File: config.mk
export PLATFORM = asap7
export DESIGN_NAME = demux3_reg
export DESIGN_NICKNAME = d
export VERILOG_FILES = /design/src/rtl/demux3_reg.sv
export SDC_FILE = /design/constraint.sdc
export NUM_CORES = 1
export LEC_CHECK = 0
export BUFFER_PORTS_ARGS = -buffer_cell BUFx4_ASAP7_75t_R
export CAP_MARGIN = 10
export CELL_PAD_IN_SITES_DETAIL_PLACEMENT = 0
export CELL_PAD_IN_SITES_GLOBAL_PLACEMENT = 1
export CORE_UTILIZATION = 40
export CORNER = WC
export DETAILED_ROUTE_END_ITERATION = 10
export HOLD_SLACK_MARGIN = 12.0
export PLACE_DENSITY = 0.8
export SLEW_MARGIN = 20
export SYNTH_ARGS = -nofsm -noshare
export SYNTH_HDL_FRONTEND = slang
export SYNTH_SLANG_ARGS = --single-unit
File: constraint.sdc
# times in ps, capacitances in fF
create_clock -name clk -period 390 [get_ports clk]
set_input_delay 97.5 -clock clk [delete_from_list [all_inputs] [get_ports clk]]
set_output_delay 97.5 -clock clk [all_outputs]
set_load 0.5 [all_outputs]
File: src/rtl/demux3_reg.sv
// demux3_reg: 1-to-3 demultiplexer with a one-entry buffer per channel.
// Address 3 is illegal; such words are dropped, pulsed on err and counted.
module demux3_reg (
  input  logic       clk,
  input  logic       rst_n,
  input  logic [3:0] in_data,
  input  logic [1:0] in_adr,
  input  logic       in_valid,
  output logic       in_ready,
  output logic [3:0] y0,
  output logic [3:0] y1,
  output logic [3:0] y2,
  output logic       v0,
  output logic       v1,
  output logic       v2,
  input  logic       r0,
  input  logic       r1,
  input  logic       r2,
  output logic       err,
  output logic [3:0] err_cnt
);

  logic [2:0] full_q, full_d;
  logic [3:0] y0_q, y0_d;
  logic [3:0] y1_q, y1_d;
  logic [3:0] y2_q, y2_d;
  logic       err_q, err_d;
  logic [3:0] cnt_q, cnt_d;

  logic [2:0] rdy;
  logic [2:0] wr;
  logic       sel_free;
  logic       acc;
  logic       bad;

  assign rdy = {r2, r1, r0};

  // Selected channel can take a word if empty or draining this cycle.
  always_comb begin
    sel_free = 1'b1;
    unique case (in_adr)
      2'd0:    sel_free = ~full_q[0] | r0;
      2'd1:    sel_free = ~full_q[1] | r1;
      2'd2:    sel_free = ~full_q[2] | r2;
      default: sel_free = 1'b1;
    endcase
  end

  assign in_ready = rst_n & sel_free;
  assign acc      = in_valid & in_ready;
  assign bad      = acc & (in_adr == 2'd3);

  always_comb begin
    wr[0] = acc & (in_adr == 2'd0);
    wr[1] = acc & (in_adr == 2'd1);
    wr[2] = acc & (in_adr == 2'd2);
  end

  always_comb begin
    full_d = wr | (full_q & ~rdy);
    y0_d   = wr[0] ? in_data : y0_q;
    y1_d   = wr[1] ? in_data : y1_q;
    y2_d   = wr[2] ? in_data : y2_q;
    err_d  = bad;
    cnt_d  = cnt_q;
    if (bad && cnt_q != 4'hF)
      cnt_d = cnt_q + 4'd1;
  end

  always_ff @(posedge clk) begin
    if (!rst_n) begin
      full_q <= 3'b000;
      y0_q   <= 4'h0;
      y1_q   <= 4'h0;
      y2_q   <= 4'h0;
      err_q  <= 1'b0;
      cnt_q  <= 4'h0;
    end else begin
      full_q <= full_d;
      y0_q   <= y0_d;
      y1_q   <= y1_d;
      y2_q   <= y2_d;
      err_q  <= err_d;
      cnt_q  <= cnt_d;
    end
  end

  assign y0      = y0_q;
  assign y1      = y1_q;
  assign y2      = y2_q;
  assign v0      = full_q[0];
  assign v1      = full_q[1];
  assign v2      = full_q[2];
  assign err     = err_q;
  assign err_cnt = cnt_q;

endmodule
File: asap7_excerpts/config.mk
# From asap7/config.mk (excerpt)
# A value set with ?= is a default, which the design's own settings replace.
export DONT_USE_CELLS          = *x1p*_ASAP7* *xp*_ASAP7*
export DONT_USE_CELLS          += SDF* ICG*
export MIN_ROUTING_LAYER       ?= M2
export MIN_CLK_ROUTING_LAYER   ?= M4
export MAX_ROUTING_LAYER       ?= M7
File: asap7_excerpts/tech.lef
# From asap7/lef/asap7_tech_1x_201209.lef (excerpt)
LAYER M1
  TYPE ROUTING ;
  DIRECTION VERTICAL ;
  PITCH 0.036 ;
  WIDTH 0.018 ;
END M1
LAYER M2
  TYPE ROUTING ;
  DIRECTION HORIZONTAL ;
  WIDTH 0.018 ;
  PITCH 0.045 0.036 ;
END M2
LAYER M3
  TYPE ROUTING ;
  DIRECTION VERTICAL ;
  PITCH 0.036 ;
  WIDTH 0.018 ;
END M3
LAYER M4
  TYPE ROUTING ;
  DIRECTION HORIZONTAL ;
  PITCH 0.048 ;
  WIDTH 0.024 ;
END M4
LAYER M5
  TYPE ROUTING ;
  DIRECTION VERTICAL ;
  PITCH 0.048 ;
  WIDTH 0.024 ;
END M5
LAYER M6
  TYPE ROUTING ;
  DIRECTION HORIZONTAL ;
  PITCH 0.064 ;
  WIDTH 0.032 ;
END M6
LAYER M7
  TYPE ROUTING ;
  DIRECTION VERTICAL ;
  PITCH 0.064 ;
  WIDTH 0.032 ;
  TYPE ROUTING ;
  DIRECTION VERTICAL ;
END M7
# From asap7/lef/asap7sc7p5t_28_R_1x_220121a.lef (excerpt)
SITE asap7sc7p5t
  CLASS CORE ;
  SIZE 0.054 BY 0.270 ;
END asap7sc7p5t
File: asap7_excerpts/setRC.tcl
# From asap7/setRC.tcl (excerpt)
# kohm/um and fF/um, for estimates until the routed wires are extracted.
set_layer_rc -layer M2 -resistance 4.62311E-02 -capacitance 1.84542E-01
set_layer_rc -layer M3 -resistance 3.63251E-02 -capacitance 1.53955E-01
set_layer_rc -layer M4 -resistance 2.03083E-02 -capacitance 1.89434E-01
set_layer_rc -layer M5 -resistance 1.93005E-02 -capacitance 1.71593E-01
set_layer_rc -layer M6 -resistance 1.18619E-02 -capacitance 1.76146E-01
set_layer_rc -layer M7 -resistance 1.25311E-02 -capacitance 1.47030E-01
set_wire_rc -signal -resistance 3.23151E-02 -capacitance 1.73323E-01
set_wire_rc -clock -resistance 5.13971E-02 -capacitance 1.44549E-01
File: asap7_excerpts/cells.lib
/* Excerpt of the cell library that the flow read, with its values unchanged. Cells: for some kinds
   of gate, the type with the most total area after synthesis of the first run. Some cells of the
   worst setup path after layout of the first run are included. Some of that path's arcs have their
   delay table, with only the index points near the path's slews and loads. Of an arc's conditions,
   only those that set its delay on the path are kept. Further tables are examples, with their first
   few index points only. All files have the units and conditions of the first. Other cells,
   attributes and tables are omitted. */
/* asap7/lib/NLDM/asap7sc7p5t_AO_RVT_SS_nldm_211120.lib.gz */
library (asap7sc7p5t_AO_RVT_SS_nldm_211120) {
  delay_model : table_lookup;
  capacitive_load_unit (1,ff);
  leakage_power_unit : "1pW";
  time_unit : "1ps";
  voltage_unit : "1V";
  nom_temperature : 100;
  nom_voltage : 0.63;
  operating_conditions (PVT_0P63V_100C) {
    process : 1;
    temperature : 100;
    voltage : 0.63;
  }
  lu_table_template (delay_template_7x7_x1) {
    variable_1 : input_net_transition;
    variable_2 : total_output_net_capacitance;
  }
  cell (AO221x1_ASAP7_75t_R) {
    area : 0.1458;
    pin (Y) {
      direction : output;
      function : "(A1 * A2) + (B1 * B2) + (C)";
      timing () {
        related_pin : "A1";
        timing_sense : positive_unate;
        timing_type : combinational;
        when : "(A2 * B1 * !B2 * !C)";
        cell_fall (delay_template_7x7_x1) {
          index_1 ("10, 20, 40");
          index_2 ("0.72, 1.44, 2.88");
          values ( \
            "45.0779, 50.5956, 59.5997", \
            "47.1257, 52.6314, 61.6461", \
            "50.811, 56.2564, 65.2759" \
          );
        }
      }
    }
    pin (A1) {
      direction : input;
      capacitance : 0.437155;
    }
    pin (A2) {
      direction : input;
      capacitance : 0.404668;
    }
    pin (B1) {
      direction : input;
      capacitance : 0.483656;
    }
    pin (B2) {
      direction : input;
      capacitance : 0.451061;
    }
    pin (C) {
      direction : input;
      capacitance : 0.447895;
    }
  }
}
/* asap7/lib/NLDM/asap7sc7p5t_INVBUF_RVT_SS_nldm_220122.lib.gz */
library (asap7sc7p5t_INVBUF_RVT_SS_nldm_211120) {
  lu_table_template (delay_template_7x7_x1) {
    variable_1 : input_net_transition;
    variable_2 : total_output_net_capacitance;
  }
  cell (BUFx6f_ASAP7_75t_R) {
    area : 0.1458;
    pin (Y) {
      direction : output;
      function : "A";
      timing () {
        related_pin : "A";
        timing_sense : positive_unate;
        timing_type : combinational;
        cell_fall (delay_template_7x7_x1) {
          index_1 ("10, 20, 40");
          index_2 ("2.88, 5.76, 11.52");
          values ( \
            "25.3251, 28.6431, 34.2268", \
            "28.8082, 32.1925, 37.8381", \
            "35.6888, 39.0962, 44.7122" \
          );
        }
      }
    }
    pin (A) {
      direction : input;
      capacitance : 1.11924;
    }
  }
}
/* asap7/lib/NLDM/asap7sc7p5t_OA_RVT_SS_nldm_211120.lib.gz */
library (asap7sc7p5t_OA_RVT_SS_nldm_211120) {
  cell (OA211x2_ASAP7_75t_R) {
    area : 0.11664;
    leakage_power () {
      value : 2244.72;
    }
    pin (Y) {
      direction : output;
      function : "(A1 * B * C) + (A2 * B * C)";
    }
    pin (A1) {
      direction : input;
      capacitance : 0.452518;
    }
    pin (A2) {
      direction : input;
      capacitance : 0.481403;
    }
    pin (B) {
      direction : input;
      capacitance : 0.364942;
    }
    pin (C) {
      direction : input;
      capacitance : 0.375156;
    }
  }
}
/* asap7/lib/NLDM/asap7sc7p5t_SEQ_RVT_SS_nldm_220123.lib */
library (asap7sc7p5t_SEQ_RVT_SS_nldm_220123) {
  lu_table_template (delay_template_7x7) {
    variable_1 : input_net_transition;
    variable_2 : total_output_net_capacitance;
  }
  power_lut_template (passive_power_template_7x1) {
    variable_1 : input_transition_time;
  }
  cell (DFFHQNx1_ASAP7_75t_R) {
    area : 0.2916;
    leakage_power () {
      value : 3148.24;
    }
    pin (QN) {
      direction : output;
      function : "IQN";
      timing () {
        related_pin : "CLK";
        timing_sense : non_unate;
        timing_type : rising_edge;
        cell_fall (delay_template_7x7) {
          index_1 ("40, 80");
          index_2 ("0.72, 1.44, 2.88");
          values ( \
            "81.2066, 89.5065, 102.591", \
            "91.8459, 100.137, 113.216" \
          );
        }
      }
    }
    pin (CLK) {
      direction : input;
      capacitance : 0.446638;
      internal_power () {
        when : "(!D * !QN)";
        fall_power (passive_power_template_7x1) {
          index_1 ("5, 10");
          values ( \
            "0.451302, 0.449199" \
          );
        }
      }
    }
    pin (D) {
      direction : input;
      capacitance : 0.524726;
    }
    ff (IQN,IQNN) {
      clocked_on : "CLK";
      next_state : "!D";
    }
  }
}
/* asap7/lib/NLDM/asap7sc7p5t_SIMPLE_RVT_SS_nldm_211120.lib.gz */
library (asap7sc7p5t_SIMPLE_RVT_SS_nldm_211120) {
  lu_table_template (delay_template_7x7_x1) {
    variable_1 : input_net_transition;
    variable_2 : total_output_net_capacitance;
  }
  cell (AND2x2_ASAP7_75t_R) {
    area : 0.08748;
    pin (Y) {
      direction : output;
      function : "(A * B)";
      timing () {
        related_pin : "B";
        timing_sense : positive_unate;
        timing_type : combinational;
        cell_fall (delay_template_7x7_x1) {
          index_1 ("5, 10, 20, 40");
          index_2 ("1.44, 2.88");
          values ( \
            "28.4799, 33.1928", \
            "30.1334, 34.8366", \
            "33.7086, 38.4094", \
            "40.9098, 45.5245" \
          );
        }
      }
    }
    pin (A) {
      direction : input;
      capacitance : 0.447496;
    }
    pin (B) {
      direction : input;
      capacitance : 0.490388;
    }
  }
  cell (OR4x1_ASAP7_75t_R) {
    area : 0.10206;
    leakage_power () {
      value : 1032.95;
    }
    pin (Y) {
      direction : output;
      function : "(A) + (B) + (C) + (D)";
    }
    pin (A) {
      direction : input;
      capacitance : 0.553988;
    }
    pin (B) {
      direction : input;
      capacitance : 0.50988;
    }
    pin (C) {
      direction : input;
      capacitance : 0.505853;
    }
    pin (D) {
      direction : input;
      capacitance : 0.524946;
    }
  }
}
Word-level counts from Yosys, hierarchy flattened
Index checks and enable logic that the tools add are counted.

word-level totals
  bits in latches = 0
  bits in writable memories = 0
  memories kept = 0
  memory bits (read-only) = 0
  bits in registers = 20
  logic and storage cells = 29

operators by class
  magnitude comparators = 0
  muxes and demuxes = 1
  $add $sub $neg = 1
  shifts and indexed selects = 0
  div/mod/pow operators = 0
  reduce and logical (&&, ||, !) cells = 2
  multipliers = 0
  bitwise operators = 15
  equality and inequality tests = 4

operators by type and width
  kind                                                  number
  bitwise AND 1 bit                                     6
  adder 4 x 1 -> 4 bit (second input constant)          1
  equality test 2 bit (second input constant)           2
  inequality test 4 bit (second input constant)         1
  bitwise AND 3 bit                                     1
  NOT 1 bit                                             3
  NOT 3 bit                                             1
  OR 1 bit                                              3
  OR 3 bit                                              1
  one-hot mux 1 bit (3 select lines)                    1
  equality test 2 x 1 -> 1 bit (second input constant)  1
  zero test 2 bit                                       1
  logical AND 1 bit                                     1

Logic depth before layout (Yosys ltp)
Gate-level depths: netlist of the first run.

  word-level depth = 7
  mapped depth = 5

Worst setup path before layout of the first run
OpenSTA, ideal clock, no wires.

  path kind = input -> output
  start point = input in_adr[1]
  end point = output in_ready
  buffers on the path = 1
  arrival = 244.9 ps
  setup slack = 47.6 ps
  stages = 4
  cells stage by stage = BUFx4f -> OR3x1 -> AO221x1 -> AND2x2

on the way
  longest elaborated chain between the ends = 3
  elaborated cells on any way between the ends = 5
  those cells by class = eq/ne: 2; mux: 1; bitwise: 1; reduce/logical: 1

RTL lines
  element                                            RTL line  text
  from (decl)                                        7         input logic [1:0] in_adr,
  equality test 2 bit, or another cell as far along  41        unique case (in_adr)
  one-hot mux 1 bit (3 select lines) (*)             41
  bitwise AND 1 bit (*)                              49        assign in_ready = rst_n & sel_free;
  to (decl)                                          9         output logic in_ready,

Every way passes the cells marked *; elsewhere a longest branch is shown, timed or not.

Final worst setup path of the first run
  start point = register full_q[1]
  end point = output in_ready

on the way
  longest elaborated chain between the ends = 4

RTL lines
  element                             RTL line  text
  from (decl)                         23        logic [2:0] full_q, full_d;
  from (signal assigned)              79        full_q <= full_d;
  NOT 1 bit                           43        2'd1: sel_free = ~full_q[1] | r1;
  OR 1 bit                            43
  one-hot mux 1 bit (3 select lines)  41
  bitwise AND 1 bit                   49

Every way passes these cells.

Cells and area after synthesis of the first run, for the excerpt's cell types
cells by type
  cell                           number  total area (um^2)
  DFFHQNx1                       20      5.832
  OA211x2                        15      1.750
  OR4x1                          9       0.919
  BUFx6f                         6       0.875
  AO221x1                        1       0.146
  AND2x2                         1       0.087
  types not in the excerpt (18)  64      5.220
  all cells                      116     14.828

Worst setup path after layout of the first run, arc by arc
Extracted parasitics: loads include the wires, and delays are computed at the effective capacitance, not at the whole load.

launch
  path kind = register -> output
  launch clock arrival = 66.8 ps

arc by arc
  cell      arc        edges         input wire delay (ps)  input slew (ps)  load capacitance (fF)  cell delay (ps)
  DFFHQNx1  CLK -> QN  rise -> fall  0.0                    50.3             1.16                   89.0
  OR3x1     A -> Y     fall -> fall  0.1                    36.0             0.64                   47.1
  AO221x1   A1 -> Y    fall -> fall  0.1                    17.8             0.59                   45.7
  AND2x2    B -> Y     fall -> fall  0.0                    17.5             1.19                   32.0
  BUFx6f    A -> Y     fall -> fall  0.1                    15.2             0.72                   24.6

at the end point
  arrival = 305.5 ps
  data required time = 292.5 ps
  setup slack = -13.0 ps

==> impl_metrics.toml, run 1 <==
[run_status]
status = "finished, violations left"
failed_checks = "setup timing"

[power]
power_frac_clock_pct = 23.7
p_total_mw = 0.0830
internal_power_mw = 0.0630
swShare_pct = 23.9
vdd_drop_max_uv = 1600
pwr-share-comb_pct = 16.3
p_leak_nw = 260
p_switching_mw = 0.0198
seqPwrFrac_pct = 60.0
power.density_mw_per_mm2 = 4550

[clock_tree]
clock-sinks = 20
cts_tree = "done"
clkSlewWorstSetupHoldPaths_ps = 50
cts_max_path_buffers = 2
cts_hold_buf = 0
cts_buffers = 3
cts-root-buf = "BUFx2"
clkLatencyLatePin_ps = 67
htreeDepth = 1

[worst_setup_path]
cp.required_ps = 293
crit_type = "reg2out"
start_kind = "flop"
crit_family = "flip-flops"
crit_fanout = 2
end_kind = "output pin"
path_buf_inv = 1
crit_arrival_ps = 306
slowest_stage = "DFFHQNx1"
max_stage_delay_ps = 89
path_cells = "OR3x1 > AO221x1 > AND2x2 > BUFx6f"

[yosys]
synth.distinct_cells = 24
synth_area_leaders = "DFFHQNx1 (39%), OA211x2 (12%), OR4x1 (6.2%)"
avgSynthCellArea_um2 = 0.128
yosysWarnings = 1
netlist_area_um2 = 14.8
synth_area_leader_cell = "DFFHQNx1"
syn_nets = 128
synthCells = 116
synth-seq-cells = 20
synth_top_area_share_pct = 39.3
ys_seq_area_share_pct = 39.3

[timing]
max_freq_mhz = 2480
finalSetupViolations = 1
hold_viol_final = 0
drv_slew = 0
worst_slack_ps = -13.0
clock_skew_ps = 0.411
hold_ws_ps = 87.4
final.min_clock_period_ps = 403
tightest_slew_ps = 87.8
post-route-period-util_pct = 103
slew_headroom_pct = 72.6
grt_setup_unrepaired = "yes"

[global_routing]
gr-total-overflow = 0
grt_pass1_vias = 1050
grt.total_usage_pct = 5.22
grt_max_degree = 25
grt_pass1_wl_um = 441

[placement]
dp_cells = 177
gp_congestion = 0.493
io_buffers = 32
hpwlAfterDp_um = 207
dpl_cell_area_um2 = 17.8

[floorplanning]
dieHeight_um = 8.09
ioPinCount = 33
rows = 22
core_area_um2 = 35.9
die_w_um = 8.09
die-area_um2 = 65.4
start_util_pct = 41.3

[drt]
drc_errors = 0
first_pass_iters = 4
viasPerCell = 5.88
dr_wl_m3_um = 123
wl_m4_um = 26
vias = 1076
wl_m2_um = 102
ant_nets = 0
drt_iter0_drc = 28
wire_per_inst_um = 1.46
routed_wl_um = 267

[layout]
final_nets = 153
drive_above_1_share_pct = 48.9
syn_to_final_growth_pct = 23.0
design_area_um2 = 18.2
diodes = 0
stdcell_count = 183

[flow_run]
cap_viol_max_count = 0

[worst_hold_path]
holdCritPathClass = "in2reg"
==> power by group through the flow <==
stage / Clock (mW) / Combinational (mW) / Sequential, mW
5_1_grt: 0.0214 / 0.0142 / 0.0498
3_5_place_dp: 0 / 0.0132 / 0.0519
4_1_cts: 0.0204 / 0.0136 / 0.0498
6_report: 0.0197 / 0.0135 / 0.0498
3_3_place_gp: 0 / 0.0131 / 0.0519
2_1_floorplan: 0 / 0.00822 / 0.0519
==> kinds of logic after synthesis <==
kind of cell,count (synthesis),share of synthesized area [%]
buffers and inverters,41,19.7
and+or+nand+nor,30,22.0
AOI/OAI and AO/OA,25,19.0
DFF,20,39.3
==> worst paths after layout <==
kind                   from       end  slack, ps  depth (start not counted)
setup / recovery  full_q[1]  in_ready        -13                          4
hold reg to reg       y2[3]     y2[3]        114                          2
setup reg to reg  full_q[1]     y1[0]         88                          5
hold / removal    in_adr[0]       err         87                          2
==> layer usage <==
layer / part of all wire (%) / GRT usage [%]
M3: 46 / 9.51
M2: 38 / 11.0
M6: 0 / 0
M5: 5.2 / 2.23
M4: 9.7 / 2.93
M7: 0 / 0
==> flip-flops by register name, indices dropped and copies added, names as in the netlist <==
name,flops
err_cnt,4
y0,4
y1,4
y2,4
full_q,3
err,1
==> metrics by stage <==
step | util, % | worst slack (ps) | setup TNS (ps)
after floorplan | - | 47.6 | 0
after global placement | 49.4 | -1.92 | -1.92
after detailed placement | 49.4 | -1.98 | -1.98
after CTS | 50.6 | -18.5 | -18.5
after global routing | 50.8 | -24.1 | -24.1
final | 50.8 | -13.0 | -13.0
==> cell usage in the layout, fill, tap and decap left out, types with 2 or more instances in the layout <==
master and count:
INVx1 20, OA211x2 15, AO21x1 2, OA21x2 5, NOR3x1 2, OR4x1 9, BUFx4 31, OR3x1 2
OR5x1 4, BUFx2 11, NAND3x1 2, NOR2x1 5, DFFHQNx1 20, OAI21x1 2
==> cells in the mapped netlist (all sizes together) <==
cell / instances
OA21: 5
NOR2: 5
OR2: 1
NOR3: 2
AO221: 1
AND4: 2
AND3: 1
OR5: 4
NAND3: 2
BUF: 20
NAND2: 1
OR3: 2
AO21: 2
OR4: 9
AND2: 1
DFFHQN: 20
OA211: 15
OAI21: 2
INV: 21
==> area by class of cell <==
type,count,area (um2)
fill,215,17.7
clock buffer,3,0.219
sequential,20,5.83
tap,44,1.28
inverter,21,0.933
timing repair buffer,40,3.89
multi-input combinational,55,6.08
==> what timing repair did <==
item                       in CTS  in global routing
setup buffers                   2                  1
hold endpoints to repair        0                  0
pin swaps                       2                  1
setup endpoints to repair       1                  1
resized for setup               2                  0
Note: power is estimated with default switching activity, not from simulation.
==> run 2, diff against run 1 <==
CORE_UTILIZATION = 30   (was 40)
CTS_BUF_LIST = BUFx8_ASAP7_75t_R BUFx16f_ASAP7_75t_R   (was not set)
PLACE_DENSITY = 0.64   (was 0.8)
==> impl_metrics.toml, run 2 (synthesis gave the netlist of run 1 again) <==
[timing]
grt_setup_unrepaired = "yes"
hold_ws_ps = 91.0
fin_setup_tns_ps = 0
hold_viol_final = 0
finalSetupViolations = 0
clock_skew_ps = 0.203
drv_slew = 0
slew_headroom_pct = 72.1
tightest_slew_ps = 89.2
max_freq_mhz = 2570
post-route-period-util_pct = 99.8
final.min_clock_period_ps = 389

[global_routing]
gr-total-overflow = 0
grt_pass1_vias = 1042
grt_pass1_wl_um = 450
grt_max_degree = 15
grt.total_usage_pct = 4.42

[worst_setup_path]
crit_family = "flip-flops"
max_stage_delay_ps = 80
cp.required_ps = 293
crit_fanout = 2
path_buf_inv = 1
slowest_stage = "DFFHQNx1"
start_kind = "flop"
crit_arrival_ps = 292
path_cells = "OR3x1 > AO221x1 > AND2x2 > BUFx6f"
crit_type = "reg2out"
end_kind = "output pin"
reg2reg_slack_ps = 88

[layout]
drive_above_1_share_pct = 49.3
stdcell_count = 190
diodes = 0
final_cell_mix = "BUFx4 (31), INVx1 (20), DFFHQNx1 (20)"
final_common_cell = "BUFx4"
final_nets = 154
syn_to_final_growth_pct = 26.7

[clock_tree]
cts-root-buf = "BUFx8"
clkSlewWorstSetupHoldPaths_ps = 22
clkLatencyLatePin_ps = 62
cts_buffers = 3
cts_hold_buf = 0
clock-sinks = 20
htreeDepth = 1
cts_tree = "done"
cts_max_path_buffers = 2

[placement]
dp_cells = 184
io_buffers = 32
hpwlAfterDp_um = 226
gp_congestion = 0.488

[floorplanning]
start_util_pct = 31.5
die-area_um2 = 81.5
ioPinCount = 33
die_w_um = 9.03
core_area_um2 = 47.0
dieHeight_um = 9.03
rows = 25

[drt]
routed_wl_um = 277
viasPerCell = 5.48
vias = 1041
drc_errors = 0
drt_iter0_drc = 11
wire_per_inst_um = 1.46
first_pass_iters = 3
ant_nets = 0

[power]
p_total_mw = 0.0985
p_leak_nw = 268
power.density_mw_per_mm2 = 5240
vdd_drop_max_uv = 1240

[run_status]
status = "complete, no violations"

[worst_hold_path]
holdCritPathClass = "in2reg"

[flow_run]
cap_viol_max_count = 0
[run 2: routing by layer]
metal | routed length (um) | share of wire [%] | up-vias | GRT usage [%]
M7 | 0 | 0 | - | 0
M6 | 0 | 0 | 0 | 0
M5 | 15 | 5.4 | 0 | 2.40
M4 | 25 | 9.0 | 20 | 2.24
M3 | 121 | 44 | 49 | 7.87
M2 | 115 | 42 | 534 | 9.35
M1 | - | - | 438 | -
[run 2: timing repair]
item	4_1_cts	5_1_grt
pin swaps	2	1
gates resized for setup	2	0
endpoints found under the hold margin	0	0
endpoints found under the setup margin	1	1
setup buffers	2	1
[run 2: final cells by class]
type / instances / area (um2)
multi-input combinational: 55 / 6.08
fill: 253 / 28.2
inverter: 21 / 0.933
sequential: 20 / 5.83
timing repair buffer: 41 / 3.97
tap: 50 / 1.46
clock buffer: 3 / 0.525
[run 2: power breakdown]
part	internal (mW)	total [mW]	switching (mW)
logic	0.00752	0.0137	0.00594
registers	0.0498	0.0503	0.000467
clock network	0.0205	0.0346	0.0141
total	0.0778	0.0985	0.0205
[run 2: worst paths after layout]
kind	from	end	depth (start not counted)
max	full_q[1]	in_ready	4
min	rst_n	full_q[2]	2
max reg2reg	full_q[1]	y1[3]	5
min reg2reg	y2[3]	y2[3]	2
[run 2: metrics by stage]
stage          area [um2]  util [%]  worst slack (ps)
4_1_cts              18.7      39.8             -1.53
2_1_floorplan        14.8         -              47.6
3_3_place_gp         18.0      38.3             -2.44
6_report             18.8      40.0             0.904
3_5_place_dp         18.0      38.3             -2.69
5_1_grt              18.8      40.0             -7.54
